[src/rtl/keypad_emulator_pkg.sv]
// Shared definitions for the keypad emulator: FSM states, key split helpers
// and the column/row active levels agreed with the Teclado scanner.
package keypad_emulator_pkg;

    typedef enum logic [2:0] {
        ST_IDLE,
        ST_BOUNCE_IN,
        ST_HELD,
        ST_BOUNCE_OUT,
        ST_GAP
    } state_t;

    localparam logic COL_ACTIVE = 1'b1;

    function automatic logic [1:0] key_row(input logic [3:0] k);
        return k[3:2];
    endfunction

    function automatic logic [1:0] key_col(input logic [3:0] k);
        return k[1:0];
    endfunction

    function automatic logic [3:0] row_onehot(input logic [1:0] r);
        return 4'b0001 << r;
    endfunction

endpackage

[src/rtl/keypad_emulator_bounce_gen.sv]
// Contact bounce generator: start_make/start_break load the contact level, then
// 2*N_BOUNCE toggles every BOUNCE_CYC cycles; phase_done flags the final toggle.
module keypad_emulator_bounce_gen #(
    parameter int BOUNCE_CYC = 50000,
    parameter int N_BOUNCE   = 3,
    parameter int CNT_W      = 24
) (
    input  logic clk,
    input  logic rst,
    input  logic start_make,
    input  logic start_break,
    output logic contact,
    output logic phase_done
);

    localparam int TW = $clog2(2 * N_BOUNCE + 2);
    localparam logic [CNT_W-1:0] BC_LAST = CNT_W'(BOUNCE_CYC - 1);
    localparam logic [TW-1:0]    TG_LAST = TW'(2 * N_BOUNCE - 1);

    logic             active_q;
    logic [CNT_W-1:0] cnt_q;
    logic [TW-1:0]    tog_q;
    logic             contact_q;
    logic             toggle;

    assign toggle     = active_q && (cnt_q == BC_LAST);
    assign phase_done = toggle && (tog_q == TG_LAST);
    assign contact    = contact_q;

    always_ff @(posedge clk) begin
        if (rst) begin
            active_q  <= 1'b0;
            cnt_q     <= '0;
            tog_q     <= '0;
            contact_q <= 1'b0;
        end else if (start_make || start_break) begin
            // With no bounce the loaded level simply stays put for the phase.
            contact_q <= start_make;
            active_q  <= (N_BOUNCE != 0);
            cnt_q     <= '0;
            tog_q     <= '0;
        end else if (active_q) begin
            if (toggle) begin
                cnt_q     <= '0;
                contact_q <= ~contact_q;
                tog_q     <= tog_q + TW'(1);
                if (phase_done) begin
                    active_q <= 1'b0;
                end
            end else begin
                cnt_q <= cnt_q + CNT_W'(1);
            end
        end
    end

endmodule

[src/rtl/keypad_emulator.sv]
// 4x4 keypad responder: answers the scanner's column drive on fila as if key_idx were pressed.
// Latency 1 clk from col/contact to fila; presses arriving while busy only set drop.
module keypad_emulator
    import keypad_emulator_pkg::*;
#(
    parameter int BOUNCE_CYC = 50000,
    parameter int N_BOUNCE   = 3,
    parameter int HOLD_CYC   = 5000000,
    parameter int GAP_CYC    = 2500000,
    parameter int CNT_W      = 24
) (
    input  logic       clk,
    input  logic       rst,
    input  logic [3:0] key_idx,
    input  logic       press,
    input  logic [3:0] col,
    output logic [3:0] fila,
    output logic       busy,
    output logic       done,
    output logic       drop
);

    localparam logic [CNT_W-1:0] HOLD_LAST = CNT_W'(HOLD_CYC - 1);
    localparam logic [CNT_W-1:0] GAP_LAST  = CNT_W'(GAP_CYC - 1);

    state_t           state_q;
    logic             press_q;
    logic [1:0]       row_l_q;
    logic [1:0]       col_l_q;
    logic [CNT_W-1:0] cnt_q;
    logic [CNT_W-1:0] cnt_inc;
    logic             busy_q;
    logic             done_q;
    logic             drop_q;
    logic [3:0]       fila_q;

    logic start;
    logic start_make;
    logic start_break;
    logic contact;
    logic phase_done;

    assign start       = press & ~press_q;
    assign start_make  = (state_q == ST_IDLE) && start;
    assign start_break = (state_q == ST_HELD) && (cnt_q == HOLD_LAST);
    assign cnt_inc     = cnt_q + CNT_W'(1);

    keypad_emulator_bounce_gen #(
        .BOUNCE_CYC (BOUNCE_CYC),
        .N_BOUNCE   (N_BOUNCE),
        .CNT_W      (CNT_W)
    ) u_bounce (
        .clk         (clk),
        .rst         (rst),
        .start_make  (start_make),
        .start_break (start_break),
        .contact     (contact),
        .phase_done  (phase_done)
    );

    always_ff @(posedge clk) begin
        if (rst) begin
            state_q <= ST_IDLE;
            press_q <= 1'b0;
            row_l_q <= '0;
            col_l_q <= '0;
            cnt_q   <= '0;
            busy_q  <= 1'b0;
            done_q  <= 1'b0;
            drop_q  <= 1'b0;
            fila_q  <= '0;
        end else begin
            press_q <= press;
            done_q  <= 1'b0;
            fila_q  <= (contact && (col[col_l_q] == COL_ACTIVE)) ? row_onehot(row_l_q) : 4'b0000;
            // busy_q is still high in the done cycle, so a start there is dropped too.
            if (start && busy_q) begin
                drop_q <= 1'b1;
            end
            case (state_q)
                ST_IDLE: begin
                    if (start) begin
                        row_l_q <= key_row(key_idx);
                        col_l_q <= key_col(key_idx);
                        busy_q  <= 1'b1;
                        cnt_q   <= '0;
                        state_q <= (N_BOUNCE == 0) ? ST_HELD : ST_BOUNCE_IN;
                    end
                end
                ST_BOUNCE_IN: begin
                    if (phase_done) begin
                        cnt_q   <= '0;
                        state_q <= ST_HELD;
                    end
                end
                ST_HELD: begin
                    if (cnt_q == HOLD_LAST) begin
                        cnt_q   <= '0;
                        state_q <= (N_BOUNCE == 0) ? ST_GAP : ST_BOUNCE_OUT;
                        done_q  <= (N_BOUNCE == 0) && (GAP_CYC == 1);
                    end else begin
                        cnt_q <= cnt_inc;
                    end
                end
                ST_BOUNCE_OUT: begin
                    if (phase_done) begin
                        cnt_q   <= '0;
                        state_q <= ST_GAP;
                        done_q  <= (GAP_CYC == 1);
                    end
                end
                ST_GAP: begin
                    if (cnt_q == GAP_LAST) begin
                        cnt_q   <= '0;
                        busy_q  <= 1'b0;
                        state_q <= ST_IDLE;
                    end else begin
                        cnt_q  <= cnt_inc;
                        done_q <= (cnt_inc == GAP_LAST);
                    end
                end
                default: state_q <= ST_IDLE;
            endcase
        end
    end

    assign fila = fila_q;
    assign busy = busy_q;
    assign done = done_q;
    assign drop = drop_q;

endmodule
[config.mk]
export PLATFORM = asap7
export DESIGN_NAME = keypad_emulator
export DESIGN_NICKNAME = d
export VERILOG_FILES = /design/src/rtl/keypad_emulator_pkg.sv /design/src/rtl/keypad_emulator_bounce_gen.sv /design/src/rtl/keypad_emulator.sv
export SDC_FILE = /design/constraint.sdc
export NUM_CORES = 1
export LEC_CHECK = 0
export BUFFER_PORTS_ARGS = -buffer_cell BUFx2_ASAP7_75t_R
export CAP_MARGIN = 40
export CORE_UTILIZATION = 35
export CORNER = BC
export CTS_BUF_LIST = BUFx2_ASAP7_75t_R BUFx4_ASAP7_75t_R BUFx8_ASAP7_75t_R
export CTS_CLUSTER_DIAMETER = 25
export DETAILED_ROUTE_END_ITERATION = 7
export SLEW_MARGIN = 30
export SYNTH_ARGS = -nofsm -noshare
export SYNTH_HDL_FRONTEND = slang
export SYNTH_SLANG_ARGS = --single-unit
[constraint.sdc]
# times in ps, capacitances in fF
create_clock -name clk -period 316 [get_ports clk]
set_input_delay 47.4 -clock clk [delete_from_list [all_inputs] [get_ports clk]]
set_output_delay 47.4 -clock clk [all_outputs]
set_load 0.5 [all_outputs]
=== After elaboration in Yosys (flattened, before gate mapping) ===
Cells that the tools add are included.

* Muxes and demuxes: 24
* Bitwise operators: 5
* Magnitude comparators: 1
* $add $sub $neg: 3
* Equal/unequal tests: 15
* Shift operators: 1
* Reductions and logical operators: 22

{| class="wikitable"
|+ Operator list
! kind !! count
|-
| $mux 24 || 5
|-
| $pmux 24 s4 || 1
|-
| $add 24x1->24 const B || 2
|-
| $eq 24x22->1 const B || 2
|-
| $eq 24x16->1 const B || 1
|-
| $eq 24x23->1 const B || 1
|-
| $mux 3 || 5
|-
| $pmux 3 s5 || 1
|-
| $mux 1 || 10
|-
| $ne 2x2->1 const B || 4
|-
| $eq 3x2->1 const B || 2
|-
| $eq 3x3->1 const B || 2
|-
| $logic_and 1x1->1 || 6
|-
| $reduce_and 2->1 || 3
|-
| $reduce_and 3->1 || 2
|-
| $reduce_bool 2->1 || 3
|-
| $reduce_or 2->1 || 3
|-
| $reduce_and 5->1 || 1
|-
| $ne 2x1->1 const B || 2
|-
| $not 1->1 || 4
|-
| $reduce_bool 4->1 || 1
|-
| $shl 1x2->4 const A || 1
|-
| $add 3x1->3 const B || 1
|-
| $eq 3x1->1 const B || 1
|-
| other kinds (7) || 7
|}

* Output and inout bits: 7
* Flip-flop bits (word level): 68
* Input bits: 11

=== Logic depth before layout (Yosys ltp) ===
Gate-level depths: netlist of the first run.

* Depth after elaboration: 7
* Mapped depth: 9

=== By module ===
From an unflattened synthesis of the first run, not the netlist that was laid out.

* Cell total of the unflattened synthesis: 432
* Area total of the unflattened synthesis: 54.792 µm²

{| class="wikitable"
|+ By module, submodules not included
! module !! sequential area each (µm²) !! area an instance (µm²) !! instances !! cells an instance
|-
| keypad_emulator || 11.372 || 34.890 || 1 || 285
|-
| keypad_emulator_bounce_gen || 8.456 || 19.902 || 1 || 147
|}

=== Worst setup path before layout of the first run ===
No wires, ideal clock.

* Path type: reg-to-reg
* Start: register u_bounce.active_q
* End: register u_bounce.cnt_q[23]
* Path buffers: 0
* Data arrival time: 245.1 ps
* Cell stages (with the launch flop): 7
* Data required time: 301.0 ps
* Setup slack: 55.9 ps
* Cells stage by stage: DFFHQNx1 > OR4x1 > OR4x1 > OR4x1 > OR4x1 > XOR2x2 > AND2x2

* Word-level cells in the longest chain between the ends: 2

{| class="wikitable"
|+ RTL lines
! item !! line !! source
|-
| start: declaration || keypad_emulator_bounce_gen.sv:20 || <nowiki>logic active_q;</nowiki>
|-
| start signal: assignment || keypad_emulator_bounce_gen.sv:39 || <nowiki>active_q <= (N_BOUNCE != 0);</nowiki>
|-
| $logic_and 1x1->1 || keypad_emulator_bounce_gen.sv:26 || <nowiki>assign toggle = active_q && (cnt_q == BC_LAST);</nowiki>
|-
| $mux 24 || keypad_emulator_bounce_gen.sv:43 || <nowiki>if (toggle) begin</nowiki>
|-
| end signal: assignment || keypad_emulator_bounce_gen.sv:51 || <nowiki>cnt_q <= cnt_q + CNT_W'(1);</nowiki>
|-
| end: declaration || keypad_emulator_bounce_gen.sv:21 || <nowiki>logic [CNT_W-1:0] cnt_q;</nowiki>
|}

Several ways; a longest one is shown, not always the timed one.
A chain may end at the register's enable or synchronous reset.

=== Worst setup path in the final report of the first run ===
* Start: register cnt_q[3]
* End: register done_q (netlist: done)

* Word-level cells in the longest chain between the ends: 2
* Elaborated cells between the ends (all ways): 4
* Classes of those cells: add/sub: 1; eq/ne: 2; reduce/logical: 1

{| class="wikitable"
|+ RTL lines
! item !! line !! source
|-
| start: declaration || keypad_emulator.sv:30 || <nowiki>logic [CNT_W-1:0] cnt_q;</nowiki>
|-
| start signal: assignment || keypad_emulator.sv:102 || <nowiki>cnt_q <= cnt_inc;</nowiki>
|-
| start signal: assignment || keypad_emulator.sv:118 || <nowiki>cnt_q <= cnt_inc;</nowiki>
|-
| $add 24x1->24 / $eq 24x22->1 (equally long branches) || keypad_emulator.sv:46, keypad_emulator.sv:113 ||
|-
| $eq 24x22->1 / $reduce_or 3->1 (equally long branches) || - ||
|-
| end signal: assignment || keypad_emulator.sv:100 || <nowiki>done_q <= (N_BOUNCE == 0) && (GAP_CYC == 1);</nowiki>
|-
| end signal: assignment || keypad_emulator.sv:109 || <nowiki>done_q <= (GAP_CYC == 1);</nowiki>
|-
| end signal: assignment || keypad_emulator.sv:119 || <nowiki>done_q <= (cnt_inc == GAP_LAST);</nowiki>
|-
| end: declaration || keypad_emulator.sv:33 || <nowiki>logic done_q;</nowiki>
|}

Several ways; a longest one is shown, not always the timed one.

==> results.ini, run 1 <==
[finish]
final_layout_size_suffix_gt1_share_pct=25.62
area_delta_synth_final_pct=7.541
design_area_um2=56.56
diodes=0
utilization_pct=38.14
nets=447

[sta]
clock_skew_ps=3.351
setup_viol=0
grt_setup_unrepaired=no
max_freq_ghz=3.663
min_period_ps=273.0
finalCritPeriodShare_pct=86.40
worstMarginPinSlew_ps=113.6
setup_tns_ps=0
worst_slew_margin_rel_pct=64.51
report.final.hold_viol_count=0
finalMaxSlewViolations=0

[min_path]
min_to=press_q$_SDFF_PP0_
min_path_type=input pin to flip-flop
whs_path_depth=2
worstHoldStart=press

[placed_design]
dpl.hpwl_um=666.1
dpl-instance-area_um2=55.08
port_buffers=17
gp_congestion=0.5593

[setup_path]
worst-path-buf-inv=0
worstPathRequired_ps=355
timing.rr.start=cnt_q[3]$_SDFFE_PP0P_
worst-path-stages=6
path_cells=OR5x1 -> OR4x1 -> OR2x2 -> XNOR2x2 -> AND5x1 -> AND5x1
r2r-end=done$_SDFF_PP0_
cp_common_cell=AND5x1
r2r_setup_slack_ps=43
cp.arrival_ps=312
worstSetupStartpointType=flip-flop
cp_slowest_cell=OR5x1
cp_max_fo=9
path_delay_family=simple AND/OR/NAND/NOR gates
setup.worst_path.class=flip-flop to flip-flop
crit_path_max_incr_delay_ps=55
r2r_cells=6
end_kind=flip-flop

[cts]
ctsHoldBuffers=0
cts-root-buf=BUFx4
clk_pin_slew_ps=18
cts.htree.levels=3
worst_skew_pair.late_latency_ps=48
cts.sinks=68
cts_resized=0
cts_setup_buffers=0
cts_tree=built
cts_made_buffers=9
clk_path_buf_depth=2

[run]
drv_cap=0

[drt]
via_count=3706
ant_nets=0
routed_wirelength_um=951
via_per_inst=6.979
drt_first_pass_iters=4
drc=0
routedWlPerCell_um=1.791
drt-initial-drc-count=121

[synthesis]
yosys_warnings=1
syn_nets=434
seq_area_frac_synth_pct=37.70
syn_area_um2=52.59
synth_cell_types=30
synth-seq-cells=68
syn_area_per_cell_um2=0.1243
syn_inst=423

[grt]
grt_max_degree=41
grt_pass1_vias=3529
grt.overflow.total=0
grt_pass1_wl_mm=1.590
grt_use_total_pct=5.892

[die]
die-width_um=14.26
core-area_um2=148.3
start_util_pct=35.47
std_cell_rows=45
die_y_um=14.26
die_area_um2=203.3
ios=18

[power_and_ir_drop]
p_leak_nw=34.27
max-vdd-ir-drop_v=0.002994
power_density_nw_per_um2=11050

[run_status]
outcome=completed

## power by group
group / internal, W / switching [W] / leakage, nW
sequential: 0.000332 / 0.00000708 / 11.2
clock: 0.0000826 / 0.000128 / 1.07
combinational: 0.0000341 / 0.0000414 / 22.0
## flip-flops by register name, indices dropped and copies added, names as in the netlist, 2 cells and up
signal and flops:
u_bounce.cnt_q 24, row_l_q 2, u_bounce.tog_q 3, fila 4, state_q 3, col_l_q 2
cnt_q 24
## synthesized netlist by cell type, drive strengths merged
cell type  number  area [um2]
XNOR2           8       1.283
AO22            2      0.2770
AND4           13       1.327
AND2           18       1.575
OR3            21       1.837
AOI22           1      0.1458
OAI22           1      0.1458
XOR2            5      0.8019
AO21           21       1.837
AO32           14       1.633
DFFHQN         68       19.83
OR5             9       1.050
NAND2          30       2.624
OAI21           9       1.050
OA21           14       1.429
BUF            19       1.720
AND3           36       3.149
INV            49       2.143
OR4            23       2.362
OA211          12       1.400
AND5            5      0.5832
OR2            17       1.487
NAND3           2      0.3208
AOI21           3      0.3499
NOR2           20       1.750
NOR3            3      0.4811
## layer usage
| layer | track usage, % | up-vias | wire (um) |
|---|---|---|---|
| M7 | 0 | - | 0 |
| M6 | 0 | 0 | 0 |
| M5 | 1.853 | 0 | 23 |
| M4 | 2.027 | 17 | 59 |
| M3 | 11.35 | 146 | 459 |
| M2 | 13.50 | 2016 | 408 |
| M1 | - | 1527 | - |
## kinds of logic (layout without fill, tap and decap cells)
| kind of cell | Yosys count | in the layout | share of synthesized area, % |
|---|---|---|---|
| xor+xnor | 13 | 13 | 3.965 |
| flops | 68 | 68 | 37.70 |
| compound gates | 77 | 77 | 15.72 |
| simple gates | 197 | 197 | 35.26 |
| buf+inv | 68 | 86 | 7.347 |
## through the flow
step	hold slack, ps	instances	setup WS, ps	total power (W)
6_report	11.59	531	42.99	0.0006250
3_3_place_gp	43.25	515	43.97	0.0004263
2_1_floorplan	41.59	423	55.92	0.0004196
3_5_place_dp	43.53	515	42.37	0.0004267
5_1_grt	8.320	531	34.77	0.0006428
4_1_cts	9.869	531	45.48	0.0006298
## worst max-delay path by stage
stage	startpoint	endpoint	slack, ps
3_3_place_gp	cnt_q[3]$_SDFFE_PP0P_	cnt_q[10]$_SDFFE_PP0P_	44
4_1_cts	cnt_q[3]$_SDFFE_PP0P_	done$_SDFF_PP0_	45
2_1_floorplan	u_bounce.active_q$_SDFF_PP0_	u_bounce.cnt_q[23]$_SDFFE_PP0P_	56
6_report	cnt_q[3]$_SDFFE_PP0P_	done$_SDFF_PP0_	43
5_1_grt	u_bounce.active_q$_SDFF_PP0_	cnt_q[16]$_SDFFE_PP0P_	35
3_5_place_dp	cnt_q[3]$_SDFFE_PP0P_	cnt_q[8]$_SDFFE_PP0P_	42
## layout by cell type (no fill, tap or decap), types with 14 or more instances in the layout
master	instances
AND2x2	18
AND3x1	36
AO21x1	21
AO32x1	14
BUFx2	18
DFFHQNx1	68
INVx1	49
NAND2x1	30
NOR2x1	20
OA21x2	14
OR2x2	17
OR3x1	21
OR4x1	22
## cell type report
cell class,count,area (um2)
clock inverter,6,0.4811
clock buffer,10,0.9914
inverter,49,2.143
tap,90,2.624
timing repair buffer,21,1.589
fill,716,91.72
sequential,68,19.83
multi-input combinational,287,28.90
Power figures use the tool's default switching activity.
==> run 2: changes to the inputs <==
--- a/config.mk
+++ b/config.mk
@@ -7,11 +7,12 @@
 export LEC_CHECK = 0
 export BUFFER_PORTS_ARGS = -buffer_cell BUFx2_ASAP7_75t_R
 export CAP_MARGIN = 40
-export CORE_UTILIZATION = 35
+export CORE_UTILIZATION = 50
 export CORNER = BC
 export CTS_BUF_LIST = BUFx2_ASAP7_75t_R BUFx4_ASAP7_75t_R BUFx8_ASAP7_75t_R
 export CTS_CLUSTER_DIAMETER = 25
 export DETAILED_ROUTE_END_ITERATION = 7
+export PLACE_DENSITY = 0.69
 export SLEW_MARGIN = 30
 export SYNTH_ARGS = -nofsm -noshare
 export SYNTH_HDL_FRONTEND = slang
==> results.ini, run 2 (synthesis gave the netlist of run 1 again) <==
[run_status]
outcome=completed

[grt]
grt_use_total_pct=7.784
grt_max_degree=41
grt_pass1_wl_mm=1.524
grt_pass1_vias=3507
grt.overflow.total=0

[placed_design]
gp_congestion=0.5452
dp_cells=500
dpl.hpwl_um=662.1
pre_cts_slack_ps=38.86
dpl-instance-area_um2=54.70
port_buffers=17

[cts]
cts_tree=built
cts.htree.levels=3
cts-root-buf=BUFx2
clk_pin_slew_ps=27
cts.sinks=68
ctsHoldBuffers=0
cts_resized=0
cts_setup_buffers=0
clk_path_buf_depth=2
worst_skew_pair.late_latency_ps=48
cts_made_buffers=9

[drt]
routed_wirelength_um=924
via_per_inst=7.254
wl_m2_um=352
m3_length_um=463
drc=0
ant_nets=0
wl_m4_um=72
via_count=3736
routedWlPerCell_um=1.794
drt_first_pass_iters=4
drt-initial-drc-count=103

[die]
die_y_um=12.26
ios=18
die_area_um2=150.2
core-area_um2=102.0
start_util_pct=51.58
die-width_um=12.26
std_cell_rows=37

[sta]
finalCritPeriodShare_pct=88.99
report.final.hold_viol_count=0
finalMaxSlewViolations=0
worst_slack_ps=34.80
setup_tns_ps=0
grt_setup_unrepaired=no
setup_viol=0
worstMarginPinSlew_ps=111.4
max_freq_ghz=3.556
worst_slew_margin_rel_pct=65.20
clock_skew_ps=4.871
min_period_ps=281.2

[setup_path]
worstSetupStartpointType=flip-flop
setup.worst_path.class=flip-flop to flip-flop
cp.arrival_ps=327
end_kind=flip-flop
cp_max_fo=15
worstPathRequired_ps=362

[power_and_ir_drop]
max-vdd-ir-drop_v=0.003908
internal-power_w=0.0004288
total_power_w=0.0006032
p_leak_nw=34.24
clock_power_share_pct=31.4
p_comb_share_pct=12.5
power_density_nw_per_um2=10770
seq_power_share_pct=56.1
p_sw_share_pct=28.90
power_switching_w=0.0001744

[finish]
layout_common_cells=DFFHQNx1 (68), INVx1 (49), AND3x1 (36), NAND2x1 (30), BUFx2 (26)
nets=448
final_layout_size_suffix_gt1_share_pct=25.62
area_delta_synth_final_pct=6.460
design_area_um2=55.99
finalNonFillerCells=515
diodes=0
final_common_cell=DFFHQNx1

[run]
drv_cap=0

[min_path]
min_path_type=input pin to flip-flop

==> run 2: cell count changes in the layout (fill, tap and decap cells not counted), sizes merged <==
cell and change:
INV -1, BUF +1
==> run 2: layout make-up <==
cell class | instances | area, um2
fillers | 552 | 45.97
multi-input cells | 287 | 28.90
flip-flops and latches | 68 | 19.83
well taps | 74 | 2.158
inverters | 49 | 2.143
repair buffers | 22 | 1.677
clock buffers | 10 | 0.8311
clock inverters | 5 | 0.4520
==> run 2: critical path, cell delays in order, from the launching register on <==
cell and delay, ps:
DFFHQNx1 53, OR5x1 55, OR2x2 27, OR4x2 40
AO22x2 35, AND2x2 34, AO32x1 29
==> run 2: worst paths after layout <==
check,from,end,slack [ps],depth (start not counted)
max,cnt_q[3]$_SDFFE_PP0P_,cnt_q[6]$_SDFFE_PP0P_,35,6
min,press,press_q$_SDFF_PP0_,11,2
max reg2reg,cnt_q[3]$_SDFFE_PP0P_,cnt_q[6]$_SDFFE_PP0P_,35,6
min reg2reg,row_l_q[1]$_SDFFE_PP0P_,fila[3]$_SDFF_PP0_,41,1
==> run 2: power by group through the flow <==
stage	Sequential, W	Clock (W)	Combinational (W)
floorplan	0.000351	0	0.0000689
global placement	0.000351	0	0.0000743
detailed placement	0.000351	0	0.0000750
CTS	0.000338	0.000193	0.0000753
global route	0.000339	0.000203	0.0000791
finish	0.000338	0.000189	0.0000755
==> run 2: stage by stage <==
| step | utilization [%] | hold slack [ps] |
|---|---|---|
| 2_1_floorplan | - | 41.59 |
| 3_3_place_gp | 53.65 | 42.95 |
| 3_5_place_dp | 53.65 | 42.90 |
| 4_1_cts | 54.91 | 9.211 |
| 5_1_grt | 54.91 | 7.084 |
| 6_report | 54.91 | 10.77 |
==> run 2: layer usage <==
| metal | global-route usage [%] | vias to the layer above | share of wire, % |
|---|---|---|---|
| M3 | 15.62 | 216 | 50 |
| M2 | 17.30 | 1959 | 38 |
| M7 | 0 | - | 0 |
| M4 | 1.684 | 33 | 7.8 |
| M5 | 3.344 | 0 | 3.9 |
| M6 | 0 | 0 | 0 |
| M1 | - | 1528 | - |
